==> src/rtl/instruction_fetch_unit.sv <==
// -----------------------------------------------------------------------------
// instruction_fetch_unit
//
// Owns the program counter. On a fetch_enable request from the control unit
// it issues one instruction-memory read, waits (bounded by MAX_WAIT) for the
// memory to answer, and reports the outcome through a one-cycle fetch_done
// pulse accompanied by either instruction_valid (data captured) or
// fetch_error (memory timed out). The PC can be redirected at any time with
// pc_load; a redirect always takes priority over the sequential +4 update.
//
// Parameters
//   RESET_PC           PC after reset, word aligned
//   MAX_WAIT           request cycles without imem_ready before abort (1..255)
//
// Ports
//   clk                clock, rising-edge active
//   reset              asynchronous, active-high reset
//   fetch_enable       fetch request from the control unit
//   fetch_done         one-cycle pulse: fetch finished (ok or error)
//   instruction_valid  one-cycle pulse with fetch_done on success
//   instruction        last successfully fetched instruction word
//   instr_pc           address that instruction came from
//   fetch_pc           address of the next fetch
//   fetch_error        one-cycle pulse with fetch_done on timeout
//   pc_load            redirect request
//   pc_load_value      redirect target (bits [1:0] forced to zero)
//   imem_req           instruction-memory read request
//   imem_addr          read address, stable while imem_req is high
//   imem_ready         memory presents imem_rdata this cycle
//   imem_rdata         read data
// -----------------------------------------------------------------------------
module instruction_fetch_unit #(
    parameter logic [31:0] RESET_PC = 32'h0000_0000,
    parameter int unsigned MAX_WAIT = 15
) (
    input  logic        clk,
    input  logic        reset,

    input  logic        fetch_enable,
    output logic        fetch_done,
    output logic        instruction_valid,
    output logic [31:0] instruction,
    output logic [31:0] instr_pc,
    output logic [31:0] fetch_pc,
    output logic        fetch_error,

    input  logic        pc_load,
    input  logic [31:0] pc_load_value,

    output logic        imem_req,
    output logic [31:0] imem_addr,
    input  logic        imem_ready,
    input  logic [31:0] imem_rdata
);

    typedef enum logic [1:0] {
        StIdle,
        StReq,
        StDone,
        StRetire
    } state_e;

    // Counter value seen during the last permitted request cycle.
    localparam logic [7:0] WaitLast = 8'(MAX_WAIT - 1);

    state_e      state_q, state_d;
    logic [31:0] fetch_pc_q, fetch_pc_d;
    logic [31:0] instr_pc_q, instr_pc_d;
    logic [31:0] instruction_q, instruction_d;
    logic [31:0] imem_addr_q, imem_addr_d;
    logic [7:0]  wait_cnt_q, wait_cnt_d;
    logic        redirect_q, redirect_d;
    logic        imem_req_q, imem_req_d;
    logic        fetch_done_q, fetch_done_d;
    logic        instr_valid_q, instr_valid_d;
    logic        fetch_error_q, fetch_error_d;

    logic [31:0] load_target;

    // Low two bits of the redirect target are ignored.
    assign load_target = pc_load_value & 32'hFFFF_FFFC;

    // -------------------------------------------------------------------------
    // Next-state and next-output logic
    // -------------------------------------------------------------------------
    always_comb begin
        state_d       = state_q;
        fetch_pc_d    = fetch_pc_q;
        instr_pc_d    = instr_pc_q;
        instruction_d = instruction_q;
        imem_addr_d   = imem_addr_q;
        wait_cnt_d    = wait_cnt_q;
        redirect_d    = redirect_q | pc_load;
        fetch_done_d  = 1'b0;
        instr_valid_d = 1'b0;
        fetch_error_d = 1'b0;

        unique case (state_q)
            StIdle: begin
                if (fetch_enable) begin
                    state_d     = StReq;
                    imem_addr_d = fetch_pc_q;
                    wait_cnt_d  = 8'd0;
                    // A redirect seen before this point is already folded into
                    // imem_addr; only one arriving from now on must block the
                    // +4 update of this fetch.
                    redirect_d  = pc_load;
                end
            end

            StReq: begin
                if (imem_ready) begin
                    state_d       = StDone;
                    instruction_d = imem_rdata;
                    instr_pc_d    = imem_addr_q;
                    fetch_done_d  = 1'b1;
                    instr_valid_d = 1'b1;
                    if (!redirect_q && !pc_load) begin
                        fetch_pc_d = imem_addr_q + 32'd4;
                    end
                end else if (wait_cnt_q == WaitLast) begin
                    state_d       = StDone;
                    fetch_done_d  = 1'b1;
                    fetch_error_d = 1'b1;
                end else begin
                    wait_cnt_d = wait_cnt_q + 8'd1;
                end
            end

            StDone: begin
                state_d = StRetire;
            end

            StRetire: begin
                // Enable must drop before another fetch can start.
                if (!fetch_enable) begin
                    state_d    = StIdle;
                    redirect_d = 1'b0;
                end
            end

            default: begin
                state_d = StIdle;
            end
        endcase

        // Redirect overrides any sequential update made above.
        if (pc_load) begin
            fetch_pc_d = load_target;
        end

        imem_req_d = (state_d == StReq);
    end

    // -------------------------------------------------------------------------
    // State registers
    // -------------------------------------------------------------------------
    always_ff @(posedge clk or posedge reset) begin
        if (reset) begin
            state_q       <= StIdle;
            fetch_pc_q    <= RESET_PC;
            instr_pc_q    <= 32'd0;
            instruction_q <= 32'd0;
            imem_addr_q   <= 32'd0;
            wait_cnt_q    <= 8'd0;
            redirect_q    <= 1'b0;
            imem_req_q    <= 1'b0;
            fetch_done_q  <= 1'b0;
            instr_valid_q <= 1'b0;
            fetch_error_q <= 1'b0;
        end else begin
            state_q       <= state_d;
            fetch_pc_q    <= fetch_pc_d;
            instr_pc_q    <= instr_pc_d;
            instruction_q <= instruction_d;
            imem_addr_q   <= imem_addr_d;
            wait_cnt_q    <= wait_cnt_d;
            redirect_q    <= redirect_d;
            imem_req_q    <= imem_req_d;
            fetch_done_q  <= fetch_done_d;
            instr_valid_q <= instr_valid_d;
            fetch_error_q <= fetch_error_d;
        end
    end

    assign fetch_done        = fetch_done_q;
    assign instruction_valid = instr_valid_q;
    assign instruction       = instruction_q;
    assign instr_pc          = instr_pc_q;
    assign fetch_pc          = fetch_pc_q;
    assign fetch_error       = fetch_error_q;
    assign imem_req          = imem_req_q;
    assign imem_addr         = imem_addr_q;

endmodule

==> config.mk <==
export PLATFORM = asap7
export DESIGN_NAME = instruction_fetch_unit
export DESIGN_NICKNAME = d
export VERILOG_FILES = /design/src/rtl/instruction_fetch_unit.sv
export SDC_FILE = /design/constraint.sdc
export NUM_CORES = 1
export LEC_CHECK = 0
export BUFFER_PORTS_ARGS = -buffer_cell BUFx2_ASAP7_75t_R
export CORE_MARGIN = 1
export CORE_UTILIZATION = 49
export CORNER = TC
export CTS_CLUSTER_DIAMETER = 25
export CTS_CLUSTER_SIZE = 24
export DETAILED_ROUTE_END_ITERATION = 8
export PLACE_DENSITY = 0.84
export SYNTH_ARGS = -nofsm -noshare
export SYNTH_HDL_FRONTEND = slang
export SYNTH_SLANG_ARGS = --single-unit
==> constraint.sdc <==
# times in ps, capacitances in fF
create_clock -name clk -period 370 [get_ports clk]
set_input_delay 18.5 -clock clk [delete_from_list [all_inputs] [get_ports clk]]
set_output_delay 18.5 -clock clk [all_outputs]
set_load 1 [all_outputs]
==> results of run 1 <==
==> routing by layer <==
metal / global-route usage / wire length (µm)
M4: 0.0368 / 298
M7: 0 / 0
M2: 0.238 / 760
M3: 0.235 / 1230
M5: 0.0450 / 144
M6: 0 / 0
==> registers in the layout, indices dropped and copies added, names as in the netlist <==
register,cells
instruction_valid,1
state_q,2
fetch_error,1
imem_addr,32
wait_cnt_q,8
imem_req,1
fetch_pc,32
fetch_done,1
instr_pc,32
instruction,32
redirect_q,1
==> Yosys cell counts <==
master	number
DFFASRHQNx1	143
INVx1	141
OA21x2	103
NAND2x1	71
OR2x2	36
BUFx2	35
AO21x1	18
XNOR2x2	17
OR3x1	16
AO22x1	15
OR4x1	15
AND3x1	13
OAI21x1	10
AOI21x1	9
NOR2x1	5
OAI22x1	5
AO221x1	4
OA211x2	3
XNOR2x1	3
AND2x2	2
AND4x1	2
AOI22x1	2
BUFx6f	2
OA22x2	2
OR4x2	2
OR5x1	2
XOR2x2	2
AND5x1	1
AO211x2	1
AO221x2	1
AO222x2	1
AO31x2	1
BUFx3	1
INVx2	1
NOR3x1	1
TIEHIx1	1
==> cell type report <==
type	count	area [µm²]	share of cell area
Multi-Input combinational cell	363	37.9	0.270
Clock buffer	21	4.05	0.0289
Tie cell	143	6.25	0.0446
Inverter	142	6.30	0.0449
Tap cell	104	3.03	0.0216
Timing Repair Buffer	372	27.6	0.197
Sequential cell	143	54.2	0.386
Clock inverter	11	0.962	0.00686
==> power groups by stage <==
stage | clock [mW] | combinational, mW | sequential, mW
finish | 0.431 | 1.01 | 0.856
global route | 0.447 | 1.06 | 0.866
CTS | 0.433 | 1.01 | 0.855
detailed placement | 0 | 0.967 | 0.864
global placement | 0 | 0.958 | 0.861
floorplan | 0 | 0.684 | 0.852
==> critical path, stage by stage (launching register included) <==
cell	delay, ps
DFFASRHQNx1	78
INVx1	33
OR3x1	44
INVx3	15
BUFx3	43
AO21x1	58
OAI22x1	21
BUFx2	24
AOI21x1	11
==> cell usage in the layout, fill, tap and decap left out, drive strengths merged, types with 16 or more instances in the layout <==
master,instances
BUF,393
INV,153
DFFASRHQN,143
TIEHI,143
OA21,103
NAND2,71
OR2,36
XNOR2,20
AO21,18
OR4,17
OR3,16
==> cell families after synthesis <==
group                     after synthesis
AOI/OAI and AO/OA                     175
xor gates and xnor gates               22
buffers and inverters                 180
DFF                                   143
other                                   1
and+or+nand+nor                       166
==> how the worst max path moves through the flow <==
stage / start / cells past startpoint / end
after floorplan: imem_addr[5] / 7 / fetch_pc[27]
after global placement: state_q[1] / 7 / wait_cnt_q[2]
after detailed placement: state_q[1] / 7 / wait_cnt_q[2]
after CTS: state_q[1] / 8 / fetch_pc[7]
after global routing: state_q[1] / 8 / fetch_pc[8]
final: state_q[1] / 8 / fetch_pc[27]
==> per-stage QoR <==
stage                     instances  hold slack [ps]  utilization  area [µm²]
after floorplan                 829             22.7            -         108
after global placement         1116             40.0        0.619         124
after detailed placement       1116             40.3        0.619         124
after CTS                      1298            0.607        0.698         140
after global routing           1299             1.41        0.698         140
final                          1299             3.58        0.698         140
==> metrics.log, run 1 <==
[metrics] clock latency of the later-clocked register in the worst-skew pair: 84 ps
[metrics] buffers from clock root to sink, at most: 2
[metrics] number of inserted filler cells in the final layout: 935
[metrics] WP data required: between 400 and 500 ps
[metrics] logic depth of the worst register-to-register path: 8
[metrics] Placement Setup Slack: 31.3 ps
[metrics] outcome: complete, no violations
[metrics] buffers inserted during post-CTS setup optimization: 0
[metrics] Ys Warns: 1
[metrics] total power density per cell area: 16400 nW/µm²
[metrics] final max-slew violation count: 0
[metrics] I/O pin total: about 200
[metrics] area fraction in and, or, nand and nor cells after synthesis: 0.148
[metrics] mean area per synthesized cell: 0.147 µm²
[metrics] cell taking the most area after synthesis: DFFASRHQNx1
[metrics] standard cell core area: 201 µm²
[metrics] slew at the pin closest to its max-slew limit: ~140 ps
[metrics] clock period minus worst slack: 353 ps
[metrics] share of the synthesized area in compound gates (AO/OA/AOI/OAI): 0.191
[metrics] Gate Count Post-Synth: about 690
[metrics] worst path setup slack after routing: approximately 17 ps
[metrics] number of clock sinks: 143
[metrics] fraction of layout instances using a drive strength above 1: 0.484
[metrics] height of the die: 16.4 µm
[metrics] RR Endpoint: fetch_pc[27]
[metrics] vias post-DR: approximately 8000
[metrics] number of stages on the worst hold path: 5
[metrics] routed via count divided by cell count: 6.24
[metrics] total of max-cap violations: 0
[metrics] initial cell density of the core: 0.504
[metrics] Setup-failing EPs final: 0
[metrics] All-Layer GR Usage: 0.113
[metrics] TritonCTS clock tree: done
[metrics] power spent charging and discharging nets: 0.800 mW
[metrics] Site Rows: 52
[metrics] # port buffers: 198
[metrics] final critical-path share of the clock period: 0.954
[metrics] biggest area contributors in the synthesized netlist: DFFASRHQNx1, OA21x2, NAND2x1, INVx1, OR2x2
[metrics] total count of hold-check failures in the final report: 0
[metrics] Synth cell types: 36
[metrics] type of element capturing the critical path: register
[metrics] diode count: 0
[metrics] Hold Buf Count CTS: 150
[metrics] overall die area: 268 µm²
[metrics] width of the die: ~16 µm
[metrics] Final #Nets: 1251
[metrics] post-route total power: 2.29 mW
[metrics] path type of the worst setup path: reg -> reg
[metrics] setup slack, reg-to-reg: 17 ps
[metrics] peak supply drop: 5290 µV
[metrics] proportion of power drawn by combinational gates: 0.439
[metrics] Resize count post-CTS: 0
[metrics] DRC violations left: 0
[metrics] H-Tree Level Count: 4
[metrics] Sw Share: 0.349
[metrics] Final Routed Wirelength: 2430 µm
[metrics] adder and majority cell fraction of the synthesized area: 0
[metrics] clock-pin transition on the worst setup and hold timing paths: 16 ps
[metrics] antenna violation net count after detailed routing: 0
[metrics] Final HPWL DP: 1620 µm
[metrics] destination of the worst hold path: redirect_q
[metrics] parity-gate share of the synthesized area counting xor and xnor cells: 0.0353
[metrics] Leak: 99.0 nW
[metrics] summed instance area of the synthesized netlist: between 100 and 150 µm²
[metrics] setup repair after global routing missed its margin: false
[metrics] timing-limited maximum frequency: ~2.8 GHz
[metrics] signed area change from the synthesized netlist to the final layout: 38.5%
[metrics] routed length per placed instance: 1.87 µm
[metrics] Synth Register Bits: ~140
[metrics] violation count after the first detailed-route iteration: 177
[metrics] dominant combinational cell family by area after synthesis: compound AO/OA/AOI/OAI gates
[metrics] global-route wire length before repair: 3840 µm
[metrics] register share of total power: 0.373
[metrics] router iterations before antenna repair: 4
[metrics] startpoint of the worst-slack reg-to-reg timing path: state_q[1]
[metrics] Final GP Congestion: 0.548
[metrics] maximum clock skew at final layout: between 5 and 6 ps
[metrics] largest net degree at the start of global routing: between 70 and 80
[metrics] fraction of synthesized cell area taken by the top area cell type: 0.535
[metrics] Seq/Total Area, Yosys: 0.535
[metrics] vias in the first global route: between 7000 and 8000
[metrics] portion of total power attributed to the clock network: 0.188
[metrics] normalized max-slew margin: 0.569
[metrics] Setup TNS: 0 ps
[metrics] worst endpoint data arrival time: 416 ps
[metrics] critical path fanouts, max: 24
[metrics] hold wc startpoint: fetch_enable
[metrics] Internal Dissipation: 1.49 mW
[metrics] Clk Tree Root Cell: BUFx4
[metrics] crit path launch type: register
[metrics] overflow left after global routing: 0
[metrics] type of the most critical hold path: in -> reg
[metrics] number of buffers created by CTS: 17
Power figures use the tool's default switching activity.
==> run 2: changes to the inputs <==
==> constraint.sdc (replaced) <==
# times in ps, capacitances in fF
create_clock -name clk -period 370 [get_ports clk]
set_input_delay 55.5 -clock clk [delete_from_list [all_inputs] [get_ports clk]]
set_output_delay 55.5 -clock clk [all_outputs]
set_load 1 [all_outputs]
==> run 2 against run 1 <==
Critical path depth down 3; clock power up 2%; worst hold slack better by 5.4 ps; via count down 8.2%; first-iteration DRC count down 21%; final cell count down 10%; global-route usage down 1.4 points; wire length down 10%; clock skew down 0.31 ps.
==> metrics.log, run 2 (synthesis results as in run 1) <==
[metrics] outcome: complete, no violations
[metrics] critical path fanouts, max: 16
[metrics] delay of the slowest cell on the worst path: 78 ps
[metrics] setup repair after global routing missed its margin: false
[metrics] initial cell density of the core: 0.504
[metrics] WP data required: 434 ps
[metrics] standard cell core area: 201 µm²
[metrics] Final GP Congestion: 0.554
[metrics] total power density per cell area: 17200 nW/µm²
[metrics] number of buffer and inverter stages on the critical path: 0
[metrics] RR Endpoint: fetch_pc[22]
[metrics] Final Routed Wirelength: 2180 µm
[metrics] worst endpoint data arrival time: 407 ps
[metrics] overflow left after global routing: 0
[metrics] vias post-DR: 7441
[metrics] path type of the worst setup path: reg -> reg
[metrics] number of clock sinks: 143
[metrics] global-route wire length before repair: 3410 µm
[metrics] type of element capturing the critical path: register
[metrics] maximum clock skew at final layout: around 5.3 ps
[metrics] normalized max-slew margin: 0.493
[metrics] total count of hold-check failures in the final report: 0
[metrics] H-Tree Level Count: 4
[metrics] startpoint of the worst-slack reg-to-reg timing path: imem_addr[4]
[metrics] TritonCTS clock tree: done
[metrics] number of standard cells in the layout, taps in and fillers out: 1165
[metrics] violation count after the first detailed-route iteration: roughly 140
[metrics] cell with the largest stage delay on the worst path: OR4x2
[metrics] number of inserted filler cells in the final layout: 1031
[metrics] cell count after placement: 1114
[metrics] final critical-path share of the clock period: 0.929
[metrics] highest-count cells in the layout ignoring fill and taps: BUFx2, DFFASRHQNx1, TIEHIx1
[metrics] peak supply drop: 5110 µV
[metrics] Hold Buf Count CTS: 17
[metrics] list of cells traversed by the critical path: OR5x1, OR4x2, OR4x1, XNOR2x2, AO21x1
[metrics] minimum hold slack: about 9 ps
[metrics] Site Rows: 52
[metrics] width of the die: 16.4 µm
[metrics] number of stages on the worst hold path: 3
[metrics] slew at the pin closest to its max-slew limit: 162 ps
[metrics] timing-limited maximum frequency: 2.91 GHz
[metrics] M2 Routed Length: 734 µm
[metrics] buffers inserted during post-CTS setup optimization: 0
[metrics] type of the most critical hold path: in -> reg
[metrics] vias in the first global route: 7002
[metrics] fraction of layout instances using a drive strength above 1: 0.418
[metrics] destination of the worst hold path: instruction[1]
[metrics] overall die area: 268 µm²
[metrics] clock period minus worst slack: 344 ps
[metrics] routed length per placed instance: ~1.9 µm
[metrics] number of buffers created by CTS: 17
[metrics] final max-slew violation count: 0
[metrics] crit path launch type: register
[metrics] Setup TNS: 0 ps
[metrics] kind of cell adding the most delay to the critical path: simple AND/OR/NAND/NOR gates
[metrics] All-Layer GR Usage: 0.0992
[metrics] setup slack, reg-to-reg: 26 ps
[metrics] Clk Tree Root Cell: BUFx4
[metrics] Final #Nets: roughly 1100
[metrics] clock latency of the later-clocked register in the worst-skew pair: ~84 ps
[metrics] largest net degree at the start of global routing: 67
[metrics] height of the die: 16.4 µm
[metrics] I/O pin total: 201
[metrics] Resize count post-CTS: 0
[metrics] logic depth of the worst register-to-register path: 5
[metrics] diode count: 0
[metrics] antenna violation net count after detailed routing: 0
[metrics] Final HPWL DP: between 1500 and 2000 µm
[metrics] router iterations before antenna repair: 4
[metrics] hold wc startpoint: imem_rdata[1]
[metrics] Setup-failing EPs final: 0
[metrics] # port buffers: 198
[metrics] DRC violations left: 0
[metrics] routed length on M4: 265 µm
[metrics] clock-pin transition on the worst setup and hold timing paths: around 17 ps
[metrics] most common cell after layout, fill and taps aside: BUFx2
[metrics] post-route total power: approximately 2.3 mW
[metrics] M3 routed wirelength: 1070 µm
[metrics] Leak: ~90 nW
[metrics] routed via count divided by cell count: 6.39
[metrics] top routing layer in use: M5
[metrics] signed area change from the synthesized netlist to the final layout: 29.7%
[metrics] total of max-cap violations: 0
[metrics] buffers from clock root to sink, at most: 2
-- run 2: worst max path at each step --
| stage | start | endpoint | slack [ps] | depth (start not counted) |
|---|---|---|---|---|
| after global placement | imem_addr[4] | fetch_pc[22] | 36 | 5 |
| final | imem_addr[4] | fetch_pc[22] | 26 | 5 |
| after CTS | imem_addr[4] | fetch_pc[22] | 27 | 5 |
| after global routing | imem_addr[4] | fetch_pc[22] | 18 | 5 |
| after detailed placement | imem_addr[4] | fetch_pc[22] | 30 | 5 |
| after floorplan | imem_addr[5] | fetch_pc[27] | 36 | 7 |
-- run 2: worst reg2reg max path, stage by stage, from the launching register on --
cell and delay [ps]:
DFFASRHQNx1 71, OR5x1 67, OR4x2 79, OR4x1 57, XNOR2x2 32, AO21x1 18
-- run 2: through the flow --
stage                     utilization  area (µm²)  setup slack [ps]
after floorplan                     -         108              36.3
after global placement          0.618         124              35.9
after detailed placement        0.618         124              30.4
after CTS                       0.653         131              27.0
after global routing            0.654         131              18.5
final                           0.654         131              26.3
-- run 2: area by class of cell --
class / count / area (µm²) / share of cell area
multi-input cells: 363 / 37.9 / 0.288
well taps: 104 / 3.03 / 0.0231
tie cells: 143 / 6.25 / 0.0476
flip-flops and latches: 143 / 54.2 / 0.413
clock buffers: 20 / 3.98 / 0.0303
clock inverters: 12 / 1.79 / 0.0136
repair buffers: 238 / 17.9 / 0.137
inverters: 142 / 6.30 / 0.0479
-- run 2: report_power, final --
part	internal (mW)	total [mW]	switching [mW]
sequential	0.723	0.851	0.129
clock	0.241	0.440	0.199
combinational	0.509	0.972	0.463
total	1.47	2.26	0.791
-- run 2: layer usage --
metal  vias to the layer above  track usage
M7                           -            0
M6                           0            0
M5                           0       0.0331
M4                         134       0.0365
M3                         553        0.201
M2                        3993        0.218
M1                        2761            -
==> run 3: changes to the inputs <==
- BUFFER_PORTS_ARGS: -buffer_cell BUFx2_ASAP7_75t_R -> -buffer_cell BUFx4_ASAP7_75t_R
- CORE_MARGIN: 1 -> default
- CORE_UTILIZATION: 49 -> 29
- PLACE_DENSITY: 0.84 -> 0.58
==> run 3 against run 2 <==
Power grew 5.8%; sequential power is 0.5% higher; fmax rose by 0.94%; via count increased by 0.12%; first-iteration DRC count up 40%; clock power grew 2%; worst setup slack improved by 3.2 ps; critical path depth is the same; final cell count is 2.7% higher; wire length increased by 14%; clock skew increased by 0.84 ps.
==> metrics.log, run 3 (synthesis results as in run 1) <==
[metrics] Final GP Congestion: between 0.5 and 0.6
[metrics] vias in the first global route: 6680
[metrics] router iterations before antenna repair: 4
[metrics] M3 routed wirelength: around 1100 µm
[metrics] TritonCTS clock tree: done
[metrics] outcome: complete, no violations
[metrics] total of max-cap violations: 0
[metrics] maximum clock skew at final layout: 6.11 ps
[metrics] destination of the worst hold path: fetch_error
[metrics] signed area change from the synthesized netlist to the final layout: 35.9%
[metrics] type of the most critical hold path: in -> reg
[metrics] normalized max-slew margin: 0.519
[metrics] cell count after placement: about 1100
[metrics] crit path launch type: register
[metrics] vias post-DR: 7450
[metrics] slew at the pin closest to its max-slew limit: 154 ps
[metrics] timing-limited maximum frequency: 2.94 GHz
[metrics] M2 Routed Length: between 1000 and 1500 µm
[metrics] number of clock sinks: 143
[metrics] I/O pin total: 201
[metrics] initial cell density of the core: 0.296
[metrics] number of standard cells in the layout, taps in and fillers out: roughly 1200
[metrics] largest net degree at the start of global routing: 68
[metrics] path type of the worst setup path: reg -> reg
[metrics] worst endpoint data arrival time: roughly 400 ps
[metrics] setup repair after global routing missed its margin: false
[metrics] startpoint of the worst-slack reg-to-reg timing path: imem_addr[9]
[metrics] height of the die: 20.7 µm
[metrics] Final #Nets: 1116
[metrics] antenna violation net count after detailed routing: 0
[metrics] final critical-path share of the clock period: 0.920
[metrics] DRC violations left: 0
[metrics] WP data required: 435 ps
[metrics] overflow left after global routing: 0
[metrics] All-Layer GR Usage: 0.0703
[metrics] diode count: 0
[metrics] number of stages on the worst hold path: 3
[metrics] number of inserted filler cells in the final layout: 1715
[metrics] buffers from clock root to sink, at most: 2
[metrics] Setup-failing EPs final: 0
[metrics] type of element capturing the critical path: register
[metrics] clock-pin transition on the worst setup and hold timing paths: 15 ps
[metrics] global-route wire length before repair: 3760 µm
[metrics] setup slack, reg-to-reg: just under 30 ps
[metrics] logic depth of the worst register-to-register path: 5
[metrics] hold wc startpoint: imem_ready
[metrics] overall die area: 428 µm²
[metrics] H-Tree Level Count: 4
[metrics] most common cell after layout, fill and taps aside: BUFx4
[metrics] buffers inserted during post-CTS setup optimization: 0
[metrics] peak supply drop: 4070 µV
[metrics] # port buffers: 198
[metrics] routed length on M4: 274 µm
[metrics] Critical path origin: imem_addr[9]
[metrics] routed length per placed instance: 2.08 µm
[metrics] RR Endpoint: fetch_pc[22]
[metrics] Final Routed Wirelength: 2490 µm
[metrics] highest-count cells in the layout ignoring fill and taps: BUFx4, DFFASRHQNx1, TIEHIx1
[metrics] total power density per cell area: 17400 nW/µm²
[metrics] post-route total power: 2.39 mW
[metrics] width of the die: 20.7 µm
[metrics] critical path fanouts, max: 16
[metrics] total count of hold-check failures in the final report: 0
[metrics] final core utilization: 0.402
[metrics] final max-slew violation count: 0
[metrics] Setup TNS: 0 ps
[metrics] routed via count divided by cell count: 6.23
[metrics] clock latency of the later-clocked register in the worst-skew pair: 86 ps
[metrics] standard cell core area: 342 µm²
[metrics] Site Rows: 68
[metrics] Final HPWL DP: around 1800 µm
[metrics] fraction of layout instances using a drive strength above 1: 0.418
[metrics] Leak: 102 nW
[metrics] clock period minus worst slack: 340 ps
[metrics] violation count after the first detailed-route iteration: slightly below 200
[metrics] number of buffers created by CTS: 17
[metrics] Clk Tree Root Cell: BUFx4
## run 3: changes by cell type in the layout (fill, tap and decap cells not counted)
cell	previous run	this run
BUFx2	217	16
BUFx4	1	199
BUFx6f	3	7
CKINVDCx5p33	3	0
BUFx3	17	16
BUFx8	0	1
INVx3	3	4
INVx5	3	4
INVx6	1	0
## run 3: routing by layer
metal	vias to the layer above	track usage
M1	2756	-
M4	83	0.0322
M7	-	0
M5	2	0.0190
M3	452	0.124
M6	0	0
M2	4157	0.173
## run 3: final cells by class
cell class                      instances  area (µm²)  share of cell area
Multi-Input combinational cell        363        37.9               0.275
Clock inverter                         10       0.889             0.00646
Inverter                              142        6.30              0.0458
Tap cell                              136        3.97              0.0288
Timing Repair Buffer                  237        23.8               0.173
Clock buffer                           22        4.36              0.0317
Sequential cell                       143        54.2               0.394
Tie cell                              143        6.25              0.0454
## run 3: how the worst max path moves through the flow
stage / to / cells past startpoint
finish: fetch_pc[22] / 5
global route: fetch_pc[22] / 5
CTS: fetch_pc[22] / 5
detailed placement: fetch_pc[22] / 5
global placement: fetch_pc[22] / 5
floorplan: fetch_pc[27] / 7
## run 3: through the flow
stage / worst slack [ps] / hold WS (ps) / instance area [µm²]
2_1_floorplan: 36.3 / 59.7 / 108
3_3_place_gp: 36.7 / 69.8 / 131
3_5_place_dp: 34.6 / 70.2 / 131
4_1_cts: 29.5 / 0.0737 / 137
5_1_grt: 21.7 / 0.212 / 138
6_report: 29.5 / 7.30 / 138
## run 3: power by group
group          internal, mW  switching [mW]  leakage (nW)
logic                 0.620           0.470          68.0
registers             0.723           0.132          26.2
clock network         0.256           0.193          7.55
## run 3: critical path: stages (launching register included)
cell         delay [ps]
DFFASRHQNx1          76
OR4x1                58
OR4x2                78
OR4x1                54
XNOR2x2              32
AO21x1               18
## run 3: repair_timing
item,CTS,global route
hold buffers,11,5
setup endpoints to repair,0,0
endpoints found under the hold margin,16,5
gates resized for setup,0,0
